This design was run with modified .lib files in place of the original ASAP7 PDK's. Gate delays, capacitances and power were changed (see the excerpt below), so these are not the results of the original ASAP7. The PDK's .lef, .gds and wire RC files are unchanged.

==> config.mk <==
export PLATFORM = asap7
export DESIGN_NAME = seg7_scan_driver
export DESIGN_NICKNAME = d
export VERILOG_FILES = /design/src/rtl/seg7_pkg.sv /design/src/rtl/seg7_decode.sv /design/src/rtl/seg7_scan_driver.sv
export SDC_FILE = /design/constraint.sdc
export NUM_CORES = 1
export LEC_CHECK = 0
export ABC_AREA = 1
export BC_NLDM_LIB_FILES = /design/modified/asap7sc7p5t_AO_RVT_FF_nldm_211120.lib /design/modified/asap7sc7p5t_INVBUF_RVT_FF_nldm_220122.lib /design/modified/asap7sc7p5t_OA_RVT_FF_nldm_211120.lib /design/modified/asap7sc7p5t_SIMPLE_RVT_FF_nldm_211120.lib /design/modified/asap7sc7p5t_SEQ_RVT_FF_nldm_220123.lib
export BUFFER_PORTS_ARGS = -buffer_cell BUFx2_ASAP7_75t_R
export CAP_MARGIN = 15
export CELL_PAD_IN_SITES_DETAIL_PLACEMENT = 1
export CELL_PAD_IN_SITES_GLOBAL_PLACEMENT = 1
export CORE_MARGIN = 0.5
export CORE_UTILIZATION = 47
export CORNER = BC
export CTS_CLUSTER_SIZE = 10
export DETAILED_ROUTE_END_ITERATION = 16
export PLACE_DENSITY_LB_ADDON = 0.3
export SLEW_MARGIN = 20
export SYNTH_ARGS = -nofsm -noshare
export SYNTH_HDL_FRONTEND = slang
export SYNTH_SLANG_ARGS = --single-unit
==> constraint.sdc <==
# times in ps, capacitances in fF
create_clock -name clk -period 150 [get_ports clk]
set_clock_uncertainty 10 [all_clocks]
set_input_delay 7.5 -clock clk [delete_from_list [all_inputs] [get_ports clk]]
set_output_delay 7.5 -clock clk [all_outputs]
set_load 1 [all_outputs]
==> src/rtl/seg7_pkg.sv <==
// Shared constants for the seven-segment scan driver: segment patterns,
// segment ordering and a counter-width helper.
package seg7_pkg;

  // Patterns are {a,b,c,d,e,f,g}; bit 6 drives segment a.
  localparam logic [8*7-1:0] SEG_ORDER = "abcdefg";

  localparam logic [6:0] SEG_0     = 7'b1111110;
  localparam logic [6:0] SEG_1     = 7'b0110000;
  localparam logic [6:0] SEG_2     = 7'b1101101;
  localparam logic [6:0] SEG_3     = 7'b1111001;
  localparam logic [6:0] SEG_4     = 7'b0110011;
  localparam logic [6:0] SEG_5     = 7'b1011011;
  localparam logic [6:0] SEG_6     = 7'b1011111;
  localparam logic [6:0] SEG_7     = 7'b1110000;
  localparam logic [6:0] SEG_8     = 7'b1111111;
  localparam logic [6:0] SEG_9     = 7'b1110011;
  localparam logic [6:0] SEG_A     = 7'b1110111;
  localparam logic [6:0] SEG_B     = 7'b0011111;
  localparam logic [6:0] SEG_C     = 7'b1001110;
  localparam logic [6:0] SEG_D     = 7'b0111101;
  localparam logic [6:0] SEG_E     = 7'b1001111;
  localparam logic [6:0] SEG_F     = 7'b1000111;
  localparam logic [6:0] SEG_DASH  = 7'b0000001;
  localparam logic [6:0] SEG_BLANK = 7'b0000000;

  // Bits needed to count 0..n-1, never less than one.
  function automatic int width_for(input int n);
    return (n > 1) ? $clog2(n) : 1;
  endfunction

endpackage

==> src/rtl/seg7_decode.sv <==
// Nibble to seven-segment decoder; hex_i selects hexadecimal glyphs,
// otherwise values above 9 show a dash.
module seg7_decode
  import seg7_pkg::*;
(
  input  logic [3:0] nibble_i,
  input  logic       hex_i,
  output logic [6:0] seg_o
);

  always_comb begin
    seg_o = SEG_DASH;
    case (nibble_i)
      4'h0:    seg_o = SEG_0;
      4'h1:    seg_o = SEG_1;
      4'h2:    seg_o = SEG_2;
      4'h3:    seg_o = SEG_3;
      4'h4:    seg_o = SEG_4;
      4'h5:    seg_o = SEG_5;
      4'h6:    seg_o = SEG_6;
      4'h7:    seg_o = SEG_7;
      4'h8:    seg_o = SEG_8;
      4'h9:    seg_o = SEG_9;
      4'hA:    seg_o = hex_i ? SEG_A : SEG_DASH;
      4'hB:    seg_o = hex_i ? SEG_B : SEG_DASH;
      4'hC:    seg_o = hex_i ? SEG_C : SEG_DASH;
      4'hD:    seg_o = hex_i ? SEG_D : SEG_DASH;
      4'hE:    seg_o = hex_i ? SEG_E : SEG_DASH;
      4'hF:    seg_o = hex_i ? SEG_F : SEG_DASH;
      default: seg_o = SEG_DASH;
    endcase
  end

endmodule

==> src/rtl/seg7_scan_driver.sv <==
// Time-multiplexed seven-segment scan driver with tear-free frame updates.
// Define SEG7_BLANK_EN to enable leading-zero blanking.
module seg7_scan_driver
  import seg7_pkg::*;
#(
  parameter int DIGITS   = 4,
  parameter int SCAN_DIV = 50000
) (
  input  logic                  clk,
  input  logic                  rst_n,
  input  logic [4*DIGITS-1:0]   iValue,
  input  logic                  iLoad,
  input  logic [DIGITS-1:0]     iDp,
  input  logic                  iHex,
  input  logic                  iEnable,
  output logic [6:0]            oSeg,
  output logic                  oDp,
  output logic [DIGITS-1:0]     oAn,
  output logic                  oFrame
);

  localparam int CNT_W = width_for(SCAN_DIV);
  localparam int IDX_W = width_for(DIGITS);
  localparam logic [CNT_W-1:0] CNT_LAST = CNT_W'(SCAN_DIV - 1);
  localparam logic [IDX_W-1:0] IDX_LAST = IDX_W'(DIGITS - 1);

  logic [CNT_W-1:0]    cnt_q, cnt_d;
  logic [IDX_W-1:0]    idx_q, idx_d;
  logic [4*DIGITS-1:0] hold_val_q, hold_val_d;
  logic [DIGITS-1:0]   hold_dp_q, hold_dp_d;
  logic [4*DIGITS-1:0] act_val_q, act_val_d;
  logic [DIGITS-1:0]   act_dp_q, act_dp_d;
  logic [6:0]          seg_q, seg_d;
  logic                dp_q, dp_d;
  logic [DIGITS-1:0]   an_q, an_d;
  logic                frame_q, frame_d;

  logic                tick;
  logic                wrap;
  logic [3:0]          nib [DIGITS];
  logic [3:0]          cur_nib;
  logic [6:0]          dec_seg;
  logic                lead_blank;
  logic [6:0]          seg_lit;

  assign tick = iEnable && (cnt_q == CNT_LAST);
  assign wrap = tick && (idx_q == IDX_LAST);

  for (genvar gi = 0; gi < DIGITS; gi++) begin : g_nib
    assign nib[gi] = act_val_q[4*gi +: 4];
  end

  assign cur_nib = nib[idx_q];

  seg7_decode u_decode (
    .nibble_i (cur_nib),
    .hex_i    (iHex),
    .seg_o    (dec_seg)
  );

`ifdef SEG7_BLANK_EN
  // lz[k]: nibble k and every nibble above it are zero.
  logic [DIGITS-1:0] lz;
  for (genvar gi = 0; gi < DIGITS; gi++) begin : g_lz
    assign lz[gi] = (act_val_q[4*DIGITS-1 : 4*gi] == '0);
  end
  assign lead_blank = (idx_q != '0) && lz[idx_q];
`else
  assign lead_blank = 1'b0;
`endif

  assign seg_lit = lead_blank ? SEG_BLANK : dec_seg;

  always_comb begin
    cnt_d      = cnt_q;
    idx_d      = idx_q;
    hold_val_d = hold_val_q;
    hold_dp_d  = hold_dp_q;
    act_val_d  = act_val_q;
    act_dp_d   = act_dp_q;
    seg_d      = SEG_BLANK;
    dp_d       = 1'b0;
    an_d       = '0;
    frame_d    = 1'b0;

    if (iLoad) begin
      hold_val_d = iValue;
      hold_dp_d  = iDp;
    end

    if (!iEnable) begin
      cnt_d = '0;
      idx_d = '0;
    end else if (tick) begin
      // Outputs stay dark for the cycle after the index moves (anti-ghosting).
      cnt_d   = '0;
      idx_d   = wrap ? '0 : idx_q + 1'b1;
      frame_d = wrap;
      if (wrap) begin
        act_val_d = iLoad ? iValue : hold_val_q;
        act_dp_d  = iLoad ? iDp    : hold_dp_q;
      end
    end else begin
      cnt_d = cnt_q + 1'b1;
      seg_d = seg_lit;
      dp_d  = act_dp_q[idx_q];
      an_d  = DIGITS'(1) << idx_q;
    end
  end

  always_ff @(posedge clk) begin
    if (!rst_n) begin
      cnt_q      <= '0;
      idx_q      <= '0;
      hold_val_q <= '0;
      hold_dp_q  <= '0;
      act_val_q  <= '0;
      act_dp_q   <= '0;
      seg_q      <= SEG_BLANK;
      dp_q       <= 1'b0;
      an_q       <= '0;
      frame_q    <= 1'b0;
    end else begin
      cnt_q      <= cnt_d;
      idx_q      <= idx_d;
      hold_val_q <= hold_val_d;
      hold_dp_q  <= hold_dp_d;
      act_val_q  <= act_val_d;
      act_dp_q   <= act_dp_d;
      seg_q      <= seg_d;
      dp_q       <= dp_d;
      an_q       <= an_d;
      frame_q    <= frame_d;
    end
  end

  assign oSeg   = seg_q;
  assign oDp    = dp_q;
  assign oAn    = an_q;
  assign oFrame = frame_q;

endmodule

==> asap7_excerpts/config.mk <==
# From asap7/config.mk (excerpt)
# The design's config.mk overrides what is set with ?=.
export DONT_USE_CELLS          = *x1p*_ASAP7* *xp*_ASAP7*
export DONT_USE_CELLS          += SDF* ICG*
export PLACE_DENSITY ?= 0.60
export MIN_ROUTING_LAYER       ?= M2
export MIN_CLK_ROUTING_LAYER   ?= M4
export MAX_ROUTING_LAYER       ?= M7
==> asap7_excerpts/tech.lef <==
# From asap7/lef/asap7_tech_1x_201209.lef (excerpt)
LAYER M2
  TYPE ROUTING ;
  DIRECTION HORIZONTAL ;
  WIDTH 0.018 ;
  PITCH 0.045 0.036 ;
END M2
LAYER M3
  TYPE ROUTING ;
  DIRECTION VERTICAL ;
  PITCH 0.036 ;
  WIDTH 0.018 ;
END M3
LAYER M4
  TYPE ROUTING ;
  DIRECTION HORIZONTAL ;
  PITCH 0.048 ;
  WIDTH 0.024 ;
END M4
LAYER M5
  TYPE ROUTING ;
  DIRECTION VERTICAL ;
  PITCH 0.048 ;
  WIDTH 0.024 ;
END M5
LAYER M6
  TYPE ROUTING ;
  DIRECTION HORIZONTAL ;
  PITCH 0.064 ;
  WIDTH 0.032 ;
END M6
LAYER M7
  TYPE ROUTING ;
  DIRECTION VERTICAL ;
  PITCH 0.064 ;
  WIDTH 0.032 ;
  TYPE ROUTING ;
  DIRECTION VERTICAL ;
END M7
# From asap7/lef/asap7sc7p5t_28_R_1x_220121a.lef (excerpt)
SITE asap7sc7p5t
  CLASS CORE ;
  SIZE 0.054 BY 0.270 ;
END asap7sc7p5t
==> asap7_excerpts/setRC.tcl <==
# From asap7/setRC.tcl (excerpt)
# kohm/um and fF/um, for estimates until the routed wires are extracted.
set_layer_rc -layer M2 -resistance 4.62311E-02 -capacitance 1.84542E-01
set_layer_rc -layer M3 -resistance 3.63251E-02 -capacitance 1.53955E-01
set_layer_rc -layer M4 -resistance 2.03083E-02 -capacitance 1.89434E-01
set_layer_rc -layer M5 -resistance 1.93005E-02 -capacitance 1.71593E-01
set_layer_rc -layer M6 -resistance 1.18619E-02 -capacitance 1.76146E-01
set_layer_rc -layer M7 -resistance 1.25311E-02 -capacitance 1.47030E-01
set_wire_rc -signal -resistance 3.23151E-02 -capacitance 1.73323E-01
set_wire_rc -clock -resistance 5.13971E-02 -capacitance 1.44549E-01
==> asap7_excerpts/modified/cells.lib <==
/* modified .lib (not the original values) */
/* An excerpt, not the whole library; the values are the modified ones that the flow read. Cells:
   for some kinds of gate, the type with the most instances after synthesis of run 1. It also covers
   part of the worst setup path after synthesis of run 1. Delay tables are given for some arcs of
   that path, cut to the rows and columns near its slews and loads. Further tables are examples,
   with their first few index points only. Units and nominal conditions, the same in each file, are
   given once. Everything else is left out. */
/* /design/modified/asap7sc7p5t_AO_RVT_FF_nldm_211120.lib (modified) */
library (asap7sc7p5t_AO_RVT_FF_nldm_211120) {
  delay_model : table_lookup;
  capacitive_load_unit (1,ff);
  leakage_power_unit : "1pW";
  time_unit : "1ps";
  voltage_unit : "1V";
  nom_voltage : 0.77;
  lu_table_template (delay_template_7x7_x1) {
    variable_1 : input_net_transition;
    variable_2 : total_output_net_capacitance;
  }
  power_lut_template (power_template_7x7_x1) {
    variable_1 : input_transition_time;
    variable_2 : total_output_net_capacitance;
  }
  cell (AOI21x1_ASAP7_75t_R) {
    area : 0.11664;
    leakage_power () {
      value : 124.421;
    }
    pin (Y) {
      direction : output;
      function : "(!A1 * !B) + (!A2 * !B)";
      timing () {
        related_pin : "A2";
        timing_sense : negative_unate;
        timing_type : combinational;
        cell_rise (delay_template_7x7_x1) {
          index_1 ("5, 10");
          index_2 ("0.36, 0.72");
          values ( \
            "4.36857, 5.00013", \
            "5.12526, 5.7918" \
          );
        }
      }
      internal_power () {
        related_pin : "B";
        when : "(!A1 * !A2)";
        rise_power (power_template_7x7_x1) {
          index_1 ("5, 10");
          index_2 ("0.36, 0.72, 1.44");
          values ( \
            "0.214368, 0.217524, 0.220804", \
            "0.21076, 0.212511, 0.2156" \
          );
        }
      }
    }
    pin (A1) {
      direction : input;
      capacitance : 1.05382;
    }
    pin (A2) {
      direction : input;
      capacitance : 0.926304;
    }
    pin (B) {
      direction : input;
      capacitance : 1.05538;
    }
  }
}
/* /design/modified/asap7sc7p5t_INVBUF_RVT_FF_nldm_220122.lib (modified) */
library (asap7sc7p5t_INVBUF_RVT_FF_nldm_211120) {
  lu_table_template (delay_template_7x7_x1) {
    variable_1 : input_net_transition;
    variable_2 : total_output_net_capacitance;
  }
  cell (BUFx2_ASAP7_75t_R) {
    area : 0.0729;
    leakage_power () {
      value : 75.6714;
    }
    pin (Y) {
      direction : output;
      function : "A";
    }
    pin (A) {
      direction : input;
      capacitance : 0.519338;
    }
  }
  cell (BUFx6f_ASAP7_75t_R) {
    area : 0.1458;
    pin (Y) {
      direction : output;
      function : "A";
      timing () {
        related_pin : "A";
        timing_sense : positive_unate;
        timing_type : combinational;
        cell_rise (delay_template_7x7_x1) {
          index_1 ("10, 20");
          index_2 ("5.76, 11.52, 23.04");
          values ( \
            "10.4006, 12.4973, 16.3802", \
            "12.2401, 14.3458, 18.2523" \
          );
        }
      }
    }
    pin (A) {
      direction : input;
      capacitance : 1.19984;
    }
  }
  cell (INVx1_ASAP7_75t_R) {
    area : 0.04374;
    leakage_power () {
      value : 53.4906;
    }
    pin (Y) {
      direction : output;
      function : "!A";
      timing () {
        related_pin : "A";
        timing_sense : negative_unate;
        timing_type : combinational;
        cell_rise (delay_template_7x7_x1) {
          index_1 ("5, 10");
          index_2 ("0.72, 1.44, 2.88");
          values ( \
            "4.06697, 5.61338, 8.64149", \
            "5.22433, 6.9302, 9.94468" \
          );
        }
      }
    }
    pin (A) {
      direction : input;
      capacitance : 0.499113;
    }
  }
}
/* /design/modified/asap7sc7p5t_OA_RVT_FF_nldm_211120.lib (modified) */
library (asap7sc7p5t_OA_RVT_FF_nldm_211120) {
  lu_table_template (delay_template_7x7_x1) {
    variable_1 : input_net_transition;
    variable_2 : total_output_net_capacitance;
  }
  cell (OA21x2_ASAP7_75t_R) {
    area : 0.10206;
    leakage_power () {
      value : 149.175;
    }
    pin (Y) {
      direction : output;
      function : "(A1 * B) + (A2 * B)";
      timing () {
        related_pin : "A1";
        timing_sense : positive_unate;
        timing_type : combinational;
        cell_rise (delay_template_7x7_x1) {
          index_1 ("5, 10, 20");
          index_2 ("1.44, 2.88");
          values ( \
            "14.9911, 17.4166", \
            "16.3919, 18.818", \
            "19.0775, 21.4786" \
          );
        }
      }
    }
    pin (A1) {
      direction : input;
      capacitance : 0.426666;
    }
    pin (A2) {
      direction : input;
      capacitance : 0.447458;
    }
    pin (B) {
      direction : input;
      capacitance : 0.439061;
    }
  }
}
/* /design/modified/asap7sc7p5t_SIMPLE_RVT_FF_nldm_211120.lib (modified) */
library (asap7sc7p5t_SIMPLE_RVT_FF_nldm_250407) {
  lu_table_template (delay_template_7x7) {
    variable_1 : input_net_transition;
    variable_2 : total_output_net_capacitance;
  }
  power_lut_template (power_template_7x7) {
    variable_1 : input_transition_time;
    variable_2 : total_output_net_capacitance;
  }
  cell (AND3x1_ASAP7_75t_R) {
    area : 0.08748;
    cell_leakage_power : 116.068;
    leakage_power () {
      value : 116.068;
    }
    pin (Y) {
      direction : output;
      function : "(A * B * C)";
      timing () {
        related_pin : "A";
        timing_sense : positive_unate;
        timing_type : combinational;
        cell_rise (delay_template_7x7) {
          index_1 ("5, 10");
          index_2 ("0.72, 1.44");
          values ( \
            "8.65858, 10.0658", \
            "9.34886, 10.7483" \
          );
        }
      }
    }
    pin (A) {
      direction : input;
      capacitance : 0.54879;
    }
    pin (B) {
      direction : input;
      capacitance : 0.514455;
    }
    pin (C) {
      direction : input;
      capacitance : 0.54215;
    }
  }
  cell (NAND2x1_ASAP7_75t_R) {
    area : 0.08748;
    cell_leakage_power : 59.8787;
    leakage_power () {
      value : 59.8787;
    }
    pin (Y) {
      direction : output;
      function : "(!A) + (!B)";
      timing () {
        related_pin : "A";
        timing_sense : negative_unate;
        timing_type : combinational;
        cell_fall (delay_template_7x7) {
          index_1 ("5, 10, 20");
          index_2 ("0.72, 1.44, 2.88");
          values ( \
            "3.57164, 4.51661, 6.36546", \
            "4.11183, 5.16095, 7.03458", \
            "4.80774, 6.01791, 8.15648" \
          );
        }
      }
      internal_power () {
        related_pin : "B";
        rise_power (power_template_7x7) {
          index_1 ("5, 10");
          index_2 ("0.72, 1.44");
          values ( \
            "0.199424, 0.218035", \
            "0.181886, 0.198033" \
          );
        }
      }
    }
    pin (A) {
      direction : input;
      capacitance : 0.949502;
    }
    pin (B) {
      direction : input;
      capacitance : 0.950884;
    }
  }
  cell (NOR2x1_ASAP7_75t_R) {
    area : 0.08748;
    cell_leakage_power : 41.2856;
    leakage_power () {
      value : 41.2856;
    }
    pin (Y) {
      direction : output;
      function : "(!A * !B)";
      timing () {
        related_pin : "A";
        timing_sense : negative_unate;
        timing_type : combinational;
        cell_rise (delay_template_7x7) {
          index_1 ("10, 20");
          index_2 ("1.44, 2.88, 5.76");
          values ( \
            "6.74663, 9.26362, 14.2304", \
            "8.06499, 10.8618, 15.875" \
          );
        }
        cell_fall (delay_template_7x7) {
          index_1 ("5, 10, 20");
          index_2 ("0.72, 1.44, 2.88");
          values ( \
            "4.66758, 5.86311, 8.17025", \
            "5.67798, 6.88532, 9.2062", \
            "7.2149, 8.74538, 11.3122" \
          );
        }
      }
    }
    pin (A) {
      direction : input;
      capacitance : 1.01318;
    }
    pin (B) {
      direction : input;
      capacitance : 1.0269;
    }
  }
  cell (NOR2x2_ASAP7_75t_R) {
    area : 0.1458;
    pin (Y) {
      direction : output;
      function : "(!A * !B)";
      timing () {
        related_pin : "B";
        timing_sense : negative_unate;
        timing_type : combinational;
        cell_rise (delay_template_7x7) {
          index_1 ("5, 10, 20");
          index_2 ("1.44, 2.88, 5.76");
          values ( \
            "4.08041, 5.40657, 7.95793", \
            "5.01183, 6.41827, 8.98075", \
            "6.20254, 8.06553, 11.0818" \
          );
        }
      }
    }
    pin (A) {
      direction : input;
      capacitance : 1.96073;
    }
    pin (B) {
      direction : input;
      capacitance : 2.07072;
    }
  }
  cell (XOR2x2_ASAP7_75t_R) {
    area : 0.16038;
    cell_leakage_power : 192.418;
    leakage_power () {
      value : 192.418;
    }
    pin (Y) {
      direction : output;
      function : "(A * !B) + (!A * B)";
      timing () {
        related_pin : "A";
        timing_sense : non_unate;
        timing_type : combinational;
        cell_rise (delay_template_7x7) {
          index_1 ("5, 10");
          index_2 ("1.44, 2.88");
          values ( \
            "23.2362, 25.8367", \
            "24.7122, 27.3169" \
          );
        }
      }
    }
    pin (A) {
      direction : input;
      capacitance : 0.756828;
    }
    pin (B) {
      direction : input;
      capacitance : 0.822122;
    }
  }
}
/* /design/modified/asap7sc7p5t_SEQ_RVT_FF_nldm_220123.lib (modified) */
library (asap7sc7p5t_SEQ_RVT_FF_nldm_220123) {
  lu_table_template (delay_template_7x7) {
    variable_1 : input_net_transition;
    variable_2 : total_output_net_capacitance;
  }
  power_lut_template (passive_power_template_7x1) {
    variable_1 : input_transition_time;
  }
  cell (DFFHQNx1_ASAP7_75t_R) {
    area : 0.2916;
    leakage_power () {
      value : 162.754;
    }
    pin (QN) {
      direction : output;
      function : "IQN";
      timing () {
        related_pin : "CLK";
        timing_sense : non_unate;
        timing_type : rising_edge;
        cell_rise (delay_template_7x7) {
          index_1 ("5, 10");
          index_2 ("1.44, 2.88");
          values ( \
            "24.4769, 28.0717", \
            "25.4887, 29.0877" \
          );
        }
      }
    }
    pin (CLK) {
      direction : input;
      capacitance : 0.54811;
      internal_power () {
        when : "(!D * !QN)";
        fall_power (passive_power_template_7x1) {
          index_1 ("5, 10");
          values ( \
            "0.496358, 0.492351" \
          );
        }
      }
    }
    pin (D) {
      direction : input;
      capacitance : 0.652417;
    }
    ff (IQN,IQNN) {
      clocked_on : "CLK";
      next_state : "!D";
    }
  }
}
Results with the modified .lib:
Use of the excerpt's cells after synthesis of run 1 --
Instances and area:
- DFFHQNx1 | number 71, area 20.704 um^2
- NAND2x1 | number 55, area 4.811 um^2
- INVx1 | number 49, area 2.143 um^2
- NOR2x1 | number 44, area 3.849 um^2
- AOI21x1 | number 38, area 4.432 um^2
- AND3x1 | number 33, area 2.887 um^2
- BUFx2 | number 12, area 0.875 um^2
- NOR2x2 | number 3, area 0.437 um^2
- XOR2x2 | number 2, area 0.321 um^2
- OA21x2 | number 2, area 0.204 um^2
- BUFx6f | number 1, area 0.146 um^2
- other types (14) | number 115, area 12.626 um^2
- total | number 425, area 53.436 um^2

Cell delays on the worst setup path before layout of run 1 --
OpenSTA, ideal clock, no wires.
Start of the path: path type reg-to-reg, clock arrival at the launching flip-flop 0.0 ps
Arcs:
- DFFHQNx1 | arc CLK -> QN, edges rise -> rise, slew at the input 0.0 ps, fanout 2, output load 2.63 fF, arc delay 26.4 ps
- BUFx6f | arc A -> Y, edges rise -> rise, slew at the input 16.1 ps, fanout 10, output load 9.82 fF, arc delay 13.0 ps
- NOR2x2 | arc B -> Y, edges rise -> fall, slew at the input 9.6 ps, fanout 9, output load 6.71 fF, arc delay 9.2 ps
- NAND2x1 | arc B -> Y, edges fall -> rise, slew at the input 14.2 ps, fanout 2, output load 2.17 fF, arc delay 8.3 ps
- NAND2x1 | arc A -> Y, edges rise -> fall, slew at the input 11.5 ps, fanout 1, output load 2.07 fF, arc delay 6.1 ps
- NOR2x2 | arc B -> Y, edges fall -> rise, slew at the input 8.3 ps, fanout 5, output load 4.53 fF, arc delay 7.5 ps
- NOR2x1 | arc A -> Y, edges rise -> fall, slew at the input 11.4 ps, fanout 2, output load 2.07 fF, arc delay 8.2 ps
- NOR2x1 | arc A -> Y, edges fall -> rise, slew at the input 10.2 ps, fanout 3, output load 3.06 fF, arc delay 9.6 ps
- NOR2x1 | arc A -> Y, edges rise -> fall, slew at the input 14.3 ps, fanout 1, output load 0.93 fF, arc delay 6.7 ps
- AOI21x1 | arc A2 -> Y, edges fall -> rise, slew at the input 7.2 ps, fanout 1, output load 0.65 fF, arc delay 5.2 ps
End of the path: arrival 100.4 ps, required time 129.9 ps, slack 29.5 ps

Results with the modified .lib:
==> results of run 1 <==
cell families after synthesis:
group | after synthesis | share of synthesized area (%)
buffers and inverters | 70 | 7.18
xor gates and xnor gates | 2 | 0.600
AOI/OAI and AO/OA | 80 | 15.5
DFF | 71 | 38.7
and+or+nand+nor | 202 | 38.0
critical path, stage by stage (launching register included):
cell	delay, ps
DFFHQNx1	30
NOR2x1	10
AND3x1	10
AND2x2	10
NAND2x2	9
INVx3	14
NAND2x2	17
NAND2x1	7
AOI21x1	6
per-layer routing:
layer  global-route usage (%)  up-vias
M1                          -     1591
M4                       2.96       22
M5                       2.69        0
M2                       23.3     2135
M6                          0        0
M7                          0        -
M3                       22.8      136
final cells by class:
cell class | count | area [um2]
clock buffers | 14 | 1.69
clock inverters | 2 | 0.262
well taps | 78 | 2.27
repair buffers | 124 | 9.27
inverters | 52 | 2.35
multi-input cells | 284 | 28.9
fillers | 861 | 46.0
flip-flops and latches | 71 | 20.7
cells in the mapped netlist (2+ instances only):
cell	count	share of area, %
XOR2x2	2	0.60
AND2x2	30	4.9
NOR3x1	2	0.60
AND4x1	3	0.57
DFFHQNx1	71	39
BUFx3	4	0.65
AND3x1	33	5.4
NOR2x1	44	7.2
NAND3x1	26	7.8
AOI21x1	38	8.3
AO21x1	37	6.1
INVx1	49	4.0
INVx3	2	0.27
BUFx2	12	1.6
OA21x2	2	0.38
NAND2x2	5	1.4
NOR2x2	3	0.82
NAND2x1	55	9.0
timing repair:
action,CTS,global route
endpoints found under the hold margin,70,1
hold buffers,78,1
endpoints found under the setup margin,0,0
report_power, final:
group	total (mW)	switching, mW	internal (mW)
clock	0.462	0.291	0.171
combinational	0.118	0.0617	0.0567
sequential	0.499	0.00735	0.492
worst max-delay path by stage:
stage / endpoint / slack (ps) / depth (start not counted)
2_1_floorplan: oSeg[6] / 30 / 9
3_3_place_gp: act_val_q[11] / 18 / 8
3_5_place_dp: act_val_q[14] / 16 / 8
4_1_cts: act_val_q[14] / 16 / 8
5_1_grt: act_val_q[14] / 9 / 8
6_report: act_val_q[14] / 13 / 8
per-stage QoR:
stage | utilization, % | worst slack (ps) | power [mW] | hold slack, ps
finish | 58.7 | 13.0 | 1.08 | 1.66
global route | 58.7 | 9.30 | 1.11 | -0.0335
CTS | 58.7 | 16.5 | 1.07 | 0.00806
detailed placement | 51.8 | 16.0 | 0.596 | 13.9
global placement | 51.8 | 18.2 | 0.595 | 13.7
floorplan | - | 29.5 | 0.578 | 4.81
flip-flops by register name, indices dropped and copies added, names as in the netlist:
name and cells:
hold_val_q 16, oFrame 1, cnt_q 16, oAn 4, act_val_q 16, oDp 1
oSeg 7, act_dp_q 4, idx_q 2, hold_dp_q 4
==> flow_metrics.tcl, run 1 <==
set metrics [dict create \
    postRouteAntennaNets 0 \
    core_um2 111 \
    io_pins 38 \
    nNetsFinal 567 \
    seq_area_frac_synth_pct 38.7 \
    min_to "act_val_q[0]" \
    syn_area_um2 53.4 \
    final_cell_area_um2 65.4 \
    max_slew_margin_pct 73.0 \
    antenna_cells 0 \
    top_layer_used "M5" \
    clk_latency_ps 35 \
    root_buffer "BUFx2" \
    finalHoldViolCount 0 \
    grt_pass1_vias 3845 \
    syn-mean-instance-area_um2 0.126 \
    place.port_buffers 37 \
    synthCells 425 \
    worst_r2r_path_depth 8 \
    cap_violations 0 \
    worst_setup_hold_path_clk_slew_ps 22 \
    layout_common_cells "125 x BUFx2, 71 x DFFHQNx1, 55 x NAND2x1, 49 x INVx1, 44 x NOR2x1" \
    grt_util_all_layers_pct 10.7 \
    initial_utilization_pct 47.9 \
    fin_cells 625 \
    die_w_um 11.7 \
    cts_tree "done" \
    synthToLayoutAreaGrowth_pct 22.5 \
    min_period_ps 137 \
    arrival_ps 155 \
    drv_slew 0 \
    crit_path_end_kind "flop" \
    p_leak_nw 46.0 \
    drtIter0Drc 75 \
    reg2reg_slack_ps 13 \
    wl_per_cell_um 1.89 \
    wl_m4_um 70 \
    cts_setup_buffers 0 \
    wl_m2_um 461 \
    hp-class "primary input to flop" \
    dp_hpwl_um 644 \
    holdPathStages 6 \
    htreeDepth 3 \
    placementRows 39 \
    ys_types 25 \
    wl_m3_um 628 \
    cts_num_sinks 71 \
    yosys_warnings 1 \
    vias 3884 \
    vias_per_cell 6.21 \
    outcome "finished clean" \
    grt-ovfl-total 0 \
    tightest_slew_ps 86.4 \
    path_class "flop to flop" \
    drc 0 \
    cts-buffers-inserted 9 \
    die_y_um 11.7 \
    final_common_cell "BUFx2" \
    cp.required_ps 168 \
    vdd_ir_drop_max_v 0.00782 \
    place_area_um2 57.7 \
    r2r-start "cnt_q[0]" \
    post-route-period-util_pct 91.3 \
    finalSetupTns_ps 0 \
    grt_max_degree 41 \
    path_max_fanout 19 \
    p_per_area_nw_per_um2 16500 \
    rsz0062_at_grt "no" \
    drtPass1Iterations 3 \
    timing.rr.end "act_val_q[14]" \
    fmax_mhz 7300 \
    routabilityCongestion 0.526 \
    wirelength_um 1180 \
    worst_setup_path_start_kind "flop" \
    grt_pass1_wl_um 1840 \
    min_from "iValue[0]" \
    ctsLongestPathBuffers 2 \
    drive_gt1_share_pct 34.0 \
    ctsResizeCount 0 \
    synth_seq_cells 71 \
    setup-violations-final 0 \
    ys_async_sr_fraction_pct 0 \
    numPlacedInstances 530 \
    synthFlopType "DFFHQNx1" \
    dieArea_um2 136 \
    syn-num-nets 450 \
    crit_start "cnt_q[0]" \
]
Note: power is estimated with default switching activity, not from simulation.
==> run 2: changes to the inputs <==
--- a/config.mk
+++ b/config.mk
@@ -11,9 +11,11 @@
 export CAP_MARGIN = 15
 export CELL_PAD_IN_SITES_DETAIL_PLACEMENT = 1
 export CELL_PAD_IN_SITES_GLOBAL_PLACEMENT = 1
+export CORE_ASPECT_RATIO = 1.5
 export CORE_MARGIN = 0.5
 export CORE_UTILIZATION = 47
 export CORNER = BC
+export CTS_CLUSTER_DIAMETER = 20
 export CTS_CLUSTER_SIZE = 10
 export DETAILED_ROUTE_END_ITERATION = 16
 export PLACE_DENSITY_LB_ADDON = 0.3
Results with the modified .lib:
==> run 2 against run 1 <==
Effect of this change: critical path type unchanged; highest routed layer unchanged; sequential power about the same; die area up 0.33%; combinational power down 3%.
==> flow_metrics.tcl, run 2 (synthesized netlist as in run 1, its figures left out) <==
set metrics [dict create \
    outcome "finished clean" \
    antenna_cells 0 \
    holdPathStages 4 \
    worst_setup_hold_path_clk_slew_ps 14 \
    vdd_ir_drop_max_v 0.00467 \
    placementRows 48 \
    multiInputGateArea_um2 28.9 \
    seq_area_um2 20.7 \
    ctsLongestPathBuffers 2 \
    slowest_stage "DFFHQNx1" \
    io_pins 38 \
    report.power.total_mw 1.11 \
    crit_path_end_kind "flop" \
    drc 0 \
    initial_utilization_pct 47.7 \
    max_slew_margin_pct 73.0 \
    drtPass1Iterations 2 \
    dp_hpwl_um 650 \
    final_common_cell "BUFx2" \
    p_per_area_nw_per_um2 16900 \
    nNetsFinal 561 \
    routabilityCongestion 0.516 \
    layout_common_cells "112 x BUFx2, 71 x DFFHQNx1, 55 x NAND2x1, 49 x INVx1, 44 x NOR2x1" \
    fillCellCount 873 \
    tightest_slew_ps 86.4 \
    worst_setup_path_start_kind "flop" \
    finalHoldViolCount 0 \
    fmax_mhz 7310 \
    cp_slowest_stage_delay_ps 29 \
    grt_max_degree 41 \
    post-route-period-util_pct 91.2 \
    min_period_ps 137 \
    vias 3684 \
    grt-ovfl-total 0 \
    grt_pass1_vias 3853 \
    finalSetupTns_ps 0 \
    die_y_um 14.1 \
    wl_per_cell_um 1.67 \
    rsz0062_at_grt "no" \
    hp-class "primary input to flop" \
    path_class "flop to flop" \
    die_w_um 9.71 \
    drive_gt1_share_pct 33.3 \
    cap_violations 0 \
    root_buffer "BUFx4" \
    setup-violations-final 0 \
    drv_slew 0 \
    core_um2 112 \
    drtIter0Drc 31 \
    place.port_buffers 37 \
    grt_util_all_layers_pct 10.2 \
    ctsResizeCount 0 \
    worst_r2r_path_depth 8 \
    dieArea_um2 136 \
    arrival_ps 156 \
    cp.required_ps 169 \
    wirelength_um 1070 \
    cts_num_sinks 71 \
    synthToLayoutAreaGrowth_pct 23.2 \
    path_common_cell "AND3x1" \
    htreeDepth 3 \
    postRouteAntennaNets 0 \
    cts_tree "done" \
    cp_cell_sequence "NOR2x1 > AND3x1 > AND2x2 > NAND2x2 > INVx3 > BUFx6f > AND3x1 > BUFx2" \
    reg.largest.list "act_val_q (16), cnt_q (16), hold_val_q (16)" \
    p_leak_nw 46.0 \
    clk_latency_ps 33 \
    grt_pass1_wl_um 1780 \
    cts-buffers-inserted 9 \
    vias_per_cell 5.78 \
    path_max_fanout 20 \
]
run 2: layout make-up:
class / count / area share (%)
Inverter: 52 / 3.57
Clock buffer: 14 / 2.97
Multi-Input combinational cell: 284 / 43.9
Sequential cell: 71 / 31.5
Tap cell: 96 / 4.25
Clock inverter: 2 / 0.399
Timing Repair Buffer: 118 / 13.5
run 2: power breakdown:
part           internal [mW]  total, mW  switching (mW)
clock                  0.210      0.494           0.283
sequential             0.496      0.502         0.00676
combinational         0.0552      0.114          0.0584
total                  0.761       1.11           0.348
run 2: what timing repair did:
item / in CTS / in global routing
endpoints found under the hold margin: 69 / 0
hold buffers: 75 / 0
setup buffers: 0 / 0
run 2: critical path, delay by kind of cell, from the launching register on:
family	cells	cell delay (ps)
simple gates	5	49
buf+inv	3	39
flops	1	29
run 2: through the flow:
step                hold WS (ps)  utilization [%]  std cells  setup WS [ps]  cell area, um2
finish                      1.90             58.8        637           13.2            65.8
global route                1.48             58.8        637           9.81            65.8
CTS                      0.00507             58.8        637           14.4            65.8
detailed placement          15.0             51.9        546           15.5            58.1
global placement            14.7             51.9        546           17.7            58.1
floorplan                   4.81                -        425           29.5            53.4
run 2: path summary, 6_finish.rpt:
check	start	endpoint	slack (ps)
setup / recovery	cnt_q[0]	oFrame	13
hold / removal	rst_n	hold_dp_q[2]	2
setup reg to reg	cnt_q[0]	oFrame	13
hold reg to reg	cnt_q[12]	cnt_q[12]	15
run 2: per-layer routing:
layer / GRT usage [%] / up-vias / wire [um]
M1: - / 1579 / -
M2: 19.5 / 1981 / 391
M3: 23.9 / 100 / 604
M4: 2.92 / 24 / 48
M5: 2.69 / 0 / 21
M6: 0 / 0 / 0
M7: 0 / - / 0
==> run 3: changes to the inputs <==
--- a/config.mk
+++ b/config.mk
@@ -12,13 +12,13 @@
 export CELL_PAD_IN_SITES_DETAIL_PLACEMENT = 1
 export CELL_PAD_IN_SITES_GLOBAL_PLACEMENT = 1
 export CORE_ASPECT_RATIO = 1.5
-export CORE_MARGIN = 0.5
 export CORE_UTILIZATION = 47
 export CORNER = BC
 export CTS_CLUSTER_DIAMETER = 20
 export CTS_CLUSTER_SIZE = 10
 export DETAILED_ROUTE_END_ITERATION = 16
 export PLACE_DENSITY_LB_ADDON = 0.3
+export RECOVER_POWER = 50
 export SLEW_MARGIN = 20
 export SYNTH_ARGS = -nofsm -noshare
 export SYNTH_HDL_FRONTEND = slang
Results with the modified .lib:
==> run 3 against run 2 <==
Effect of this change: routed wire length fell by 2.7%; sequential share of layout area increased by 0.57 points; via count is 0.14% higher; utilization fell by 1.0 points; power fell by 8.6%; sequential cell count did not move; final cell count fell by 0.94%; register-to-register slack about the same; critical path type unchanged; largest cell class unchanged; highest routed layer unchanged.
==> flow_metrics.tcl, run 3 (synthesized netlist as in run 1, its figures left out) <==
set metrics [dict create \
    outcome "finished clean" \
    grt_pass1_vias 3884 \
    ctsResizeCount 0 \
    worst_r2r_path_depth 8 \
    setup-violations-final 0 \
    cap_violations 0 \
    path_max_fanout 17 \
    htreeDepth 3 \
    worst_setup_path_start_kind "flop" \
    rsz0062_at_grt "no" \
    dieArea_um2 161 \
    place_ws_ps 16.5 \
    drc 0 \
    cts_tree "done" \
    post-route-util_pct 57.7 \
    fin_ws_ps 13.7 \
    report.power.total_mw 1.01 \
    grt_pass1_wl_um 1800 \
    post-route-period-util_pct 90.8 \
    crit_path_end_kind "flop" \
    p_per_area_nw_per_um2 15700 \
    drtIter0Drc 69 \
    seqPwrFrac_pct 49.6 \
    cts_setup_buffers 0 \
    io_pins 38 \
    initial_utilization_pct 47.7 \
    timing.rr.end "act_val_q[6]" \
    clkPwrFrac_pct 39.6 \
    placementRows 48 \
    reg2reg_slack_ps 14 \
    layout_common_cells "106 x BUFx2, 71 x DFFHQNx1, 56 x NAND2x1, 49 x INVx1, 44 x NOR2x1" \
    cts-buffers-inserted 9 \
    grt_max_degree 41 \
    wl_per_cell_um 1.64 \
    place.port_buffers 37 \
    finalSetupTns_ps 0 \
    antenna_cells 0 \
    drive_gt1_share_pct 32.3 \
    cts_num_sinks 71 \
    drtPass1Iterations 2 \
    synthToLayoutAreaGrowth_pct 21.0 \
    min_to "hold_dp_q[0]" \
    vdd_ir_drop_max_v 0.00424 \
    cp.required_ps 166 \
    die_y_um 15.1 \
    vias 3689 \
    min_from "rst_n" \
    switching_share_pct 32.8 \
    p_int_mw 0.682 \
    drv_slew 0 \
    r2r-start "cnt_q[0]" \
    tightest_slew_ps 87.3 \
    vias_per_cell 5.85 \
    reg.largest.list "act_val_q (16), cnt_q (16), hold_val_q (16)" \
    finalHoldViolCount 0 \
    fillCellCount 836 \
    whs_ps 2.15 \
    grt-ovfl-total 0 \
    routabilityCongestion 0.530 \
    max_slew_margin_pct 72.7 \
    path_class "flop to flop" \
    root_buffer "BUFx4" \
    switchingPower_mw 0.332 \
    clk_latency_ps 33 \
    fmax_mhz 7340 \
    postRouteAntennaNets 0 \
    arrival_ps 153 \
    ctsLongestPathBuffers 2 \
    nNetsFinal 556 \
    core_um2 112 \
    dp_hpwl_um 695 \
    min_period_ps 136 \
    combPwrFrac_pct 10.9 \
    die_w_um 10.7 \
    wirelength_um 1040 \
    holdPathStages 4 \
    final_common_cell "BUFx2" \
    worst_setup_hold_path_clk_slew_ps 14 \
    hp-class "primary input to flop" \
    p_leak_nw 44.9 \
    grt_util_all_layers_pct 8.64 \
]
[run 3: cell count changes in the layout (fill, tap and decap cells not counted)]
cell	delta
INVx3	+1
BUFx4	+1
AND2x2	+1
INVx6	+1
AND2x4	-1
BUFx3	+2
BUFx16f	-2
NAND2x2	-1
NAND2x1	+1
BUFx2	-6
INVx8	-1
BUFx6f	-2
[run 3: power groups by stage]
stage	logic [mW]	registers (mW)	clock network [mW]
global route	0.117	0.503	0.424
floorplan	0.0613	0.517	0
finish	0.110	0.503	0.401
detailed placement	0.0781	0.517	0
CTS	0.108	0.503	0.405
global placement	0.0772	0.517	0
[run 3: per-stage QoR]
| step | instances | instance area [um2] |
|---|---|---|
| 3_5_place_dp | 547 | 58.2 |
| 2_1_floorplan | 425 | 53.4 |
| 5_1_grt | 631 | 64.7 |
| 3_3_place_gp | 547 | 58.2 |
| 4_1_cts | 631 | 64.8 |
| 6_report | 631 | 64.7 |
[run 3: worst max-delay path by stage]
stage / from / end / depth (start not counted)
2_1_floorplan: idx_q[0] / oSeg[6] / 9
3_3_place_gp: idx_q[0] / oSeg[6] / 9
3_5_place_dp: idx_q[0] / oSeg[6] / 9
4_1_cts: idx_q[0] / oSeg[6] / 9
5_1_grt: cnt_q[0] / oSeg[4] / 7
6_report: cnt_q[0] / act_val_q[6] / 8
[run 3: worst max-delay path, stage by stage, from the launching register on]
cell      delay [ps]
DFFHQNx1          29
NOR2x1            10
AND3x1            10
AND2x2             9
NAND2x1           13
INVx3              9
BUFx6f            12
AO21x1            14
AOI21x1            6
[run 3: final cells by class]
| class | count | area (um2) | share of cell area (%) |
|---|---|---|---|
| sequential | 71 | 20.7 | 32.0 |
| tap | 96 | 2.80 | 4.33 |
| multi-input combinational | 284 | 28.8 | 44.5 |
| clock buffer | 12 | 1.27 | 1.96 |
| timing repair buffer | 113 | 8.46 | 13.1 |
| inverter | 52 | 2.35 | 3.63 |
| clock inverter | 3 | 0.306 | 0.474 |
[run 3: timing repair]
item	in CTS	in global routing
hold buffers	69	0
endpoints found under the hold margin	69	0
endpoints found under the setup margin	0	0
[run 3: per-layer routing]
| layer | vias to the layer above | global-route usage (%) | wire, um |
|---|---|---|---|
| M5 | 0 | 2.66 | 28 |
| M6 | 0 | 0 | 0 |
| M2 | 1979 | 17.3 | 376 |
| M7 | - | 0 | 0 |
| M4 | 29 | 2.13 | 55 |
| M1 | 1568 | - | - |
| M3 | 113 | 19.4 | 575 |
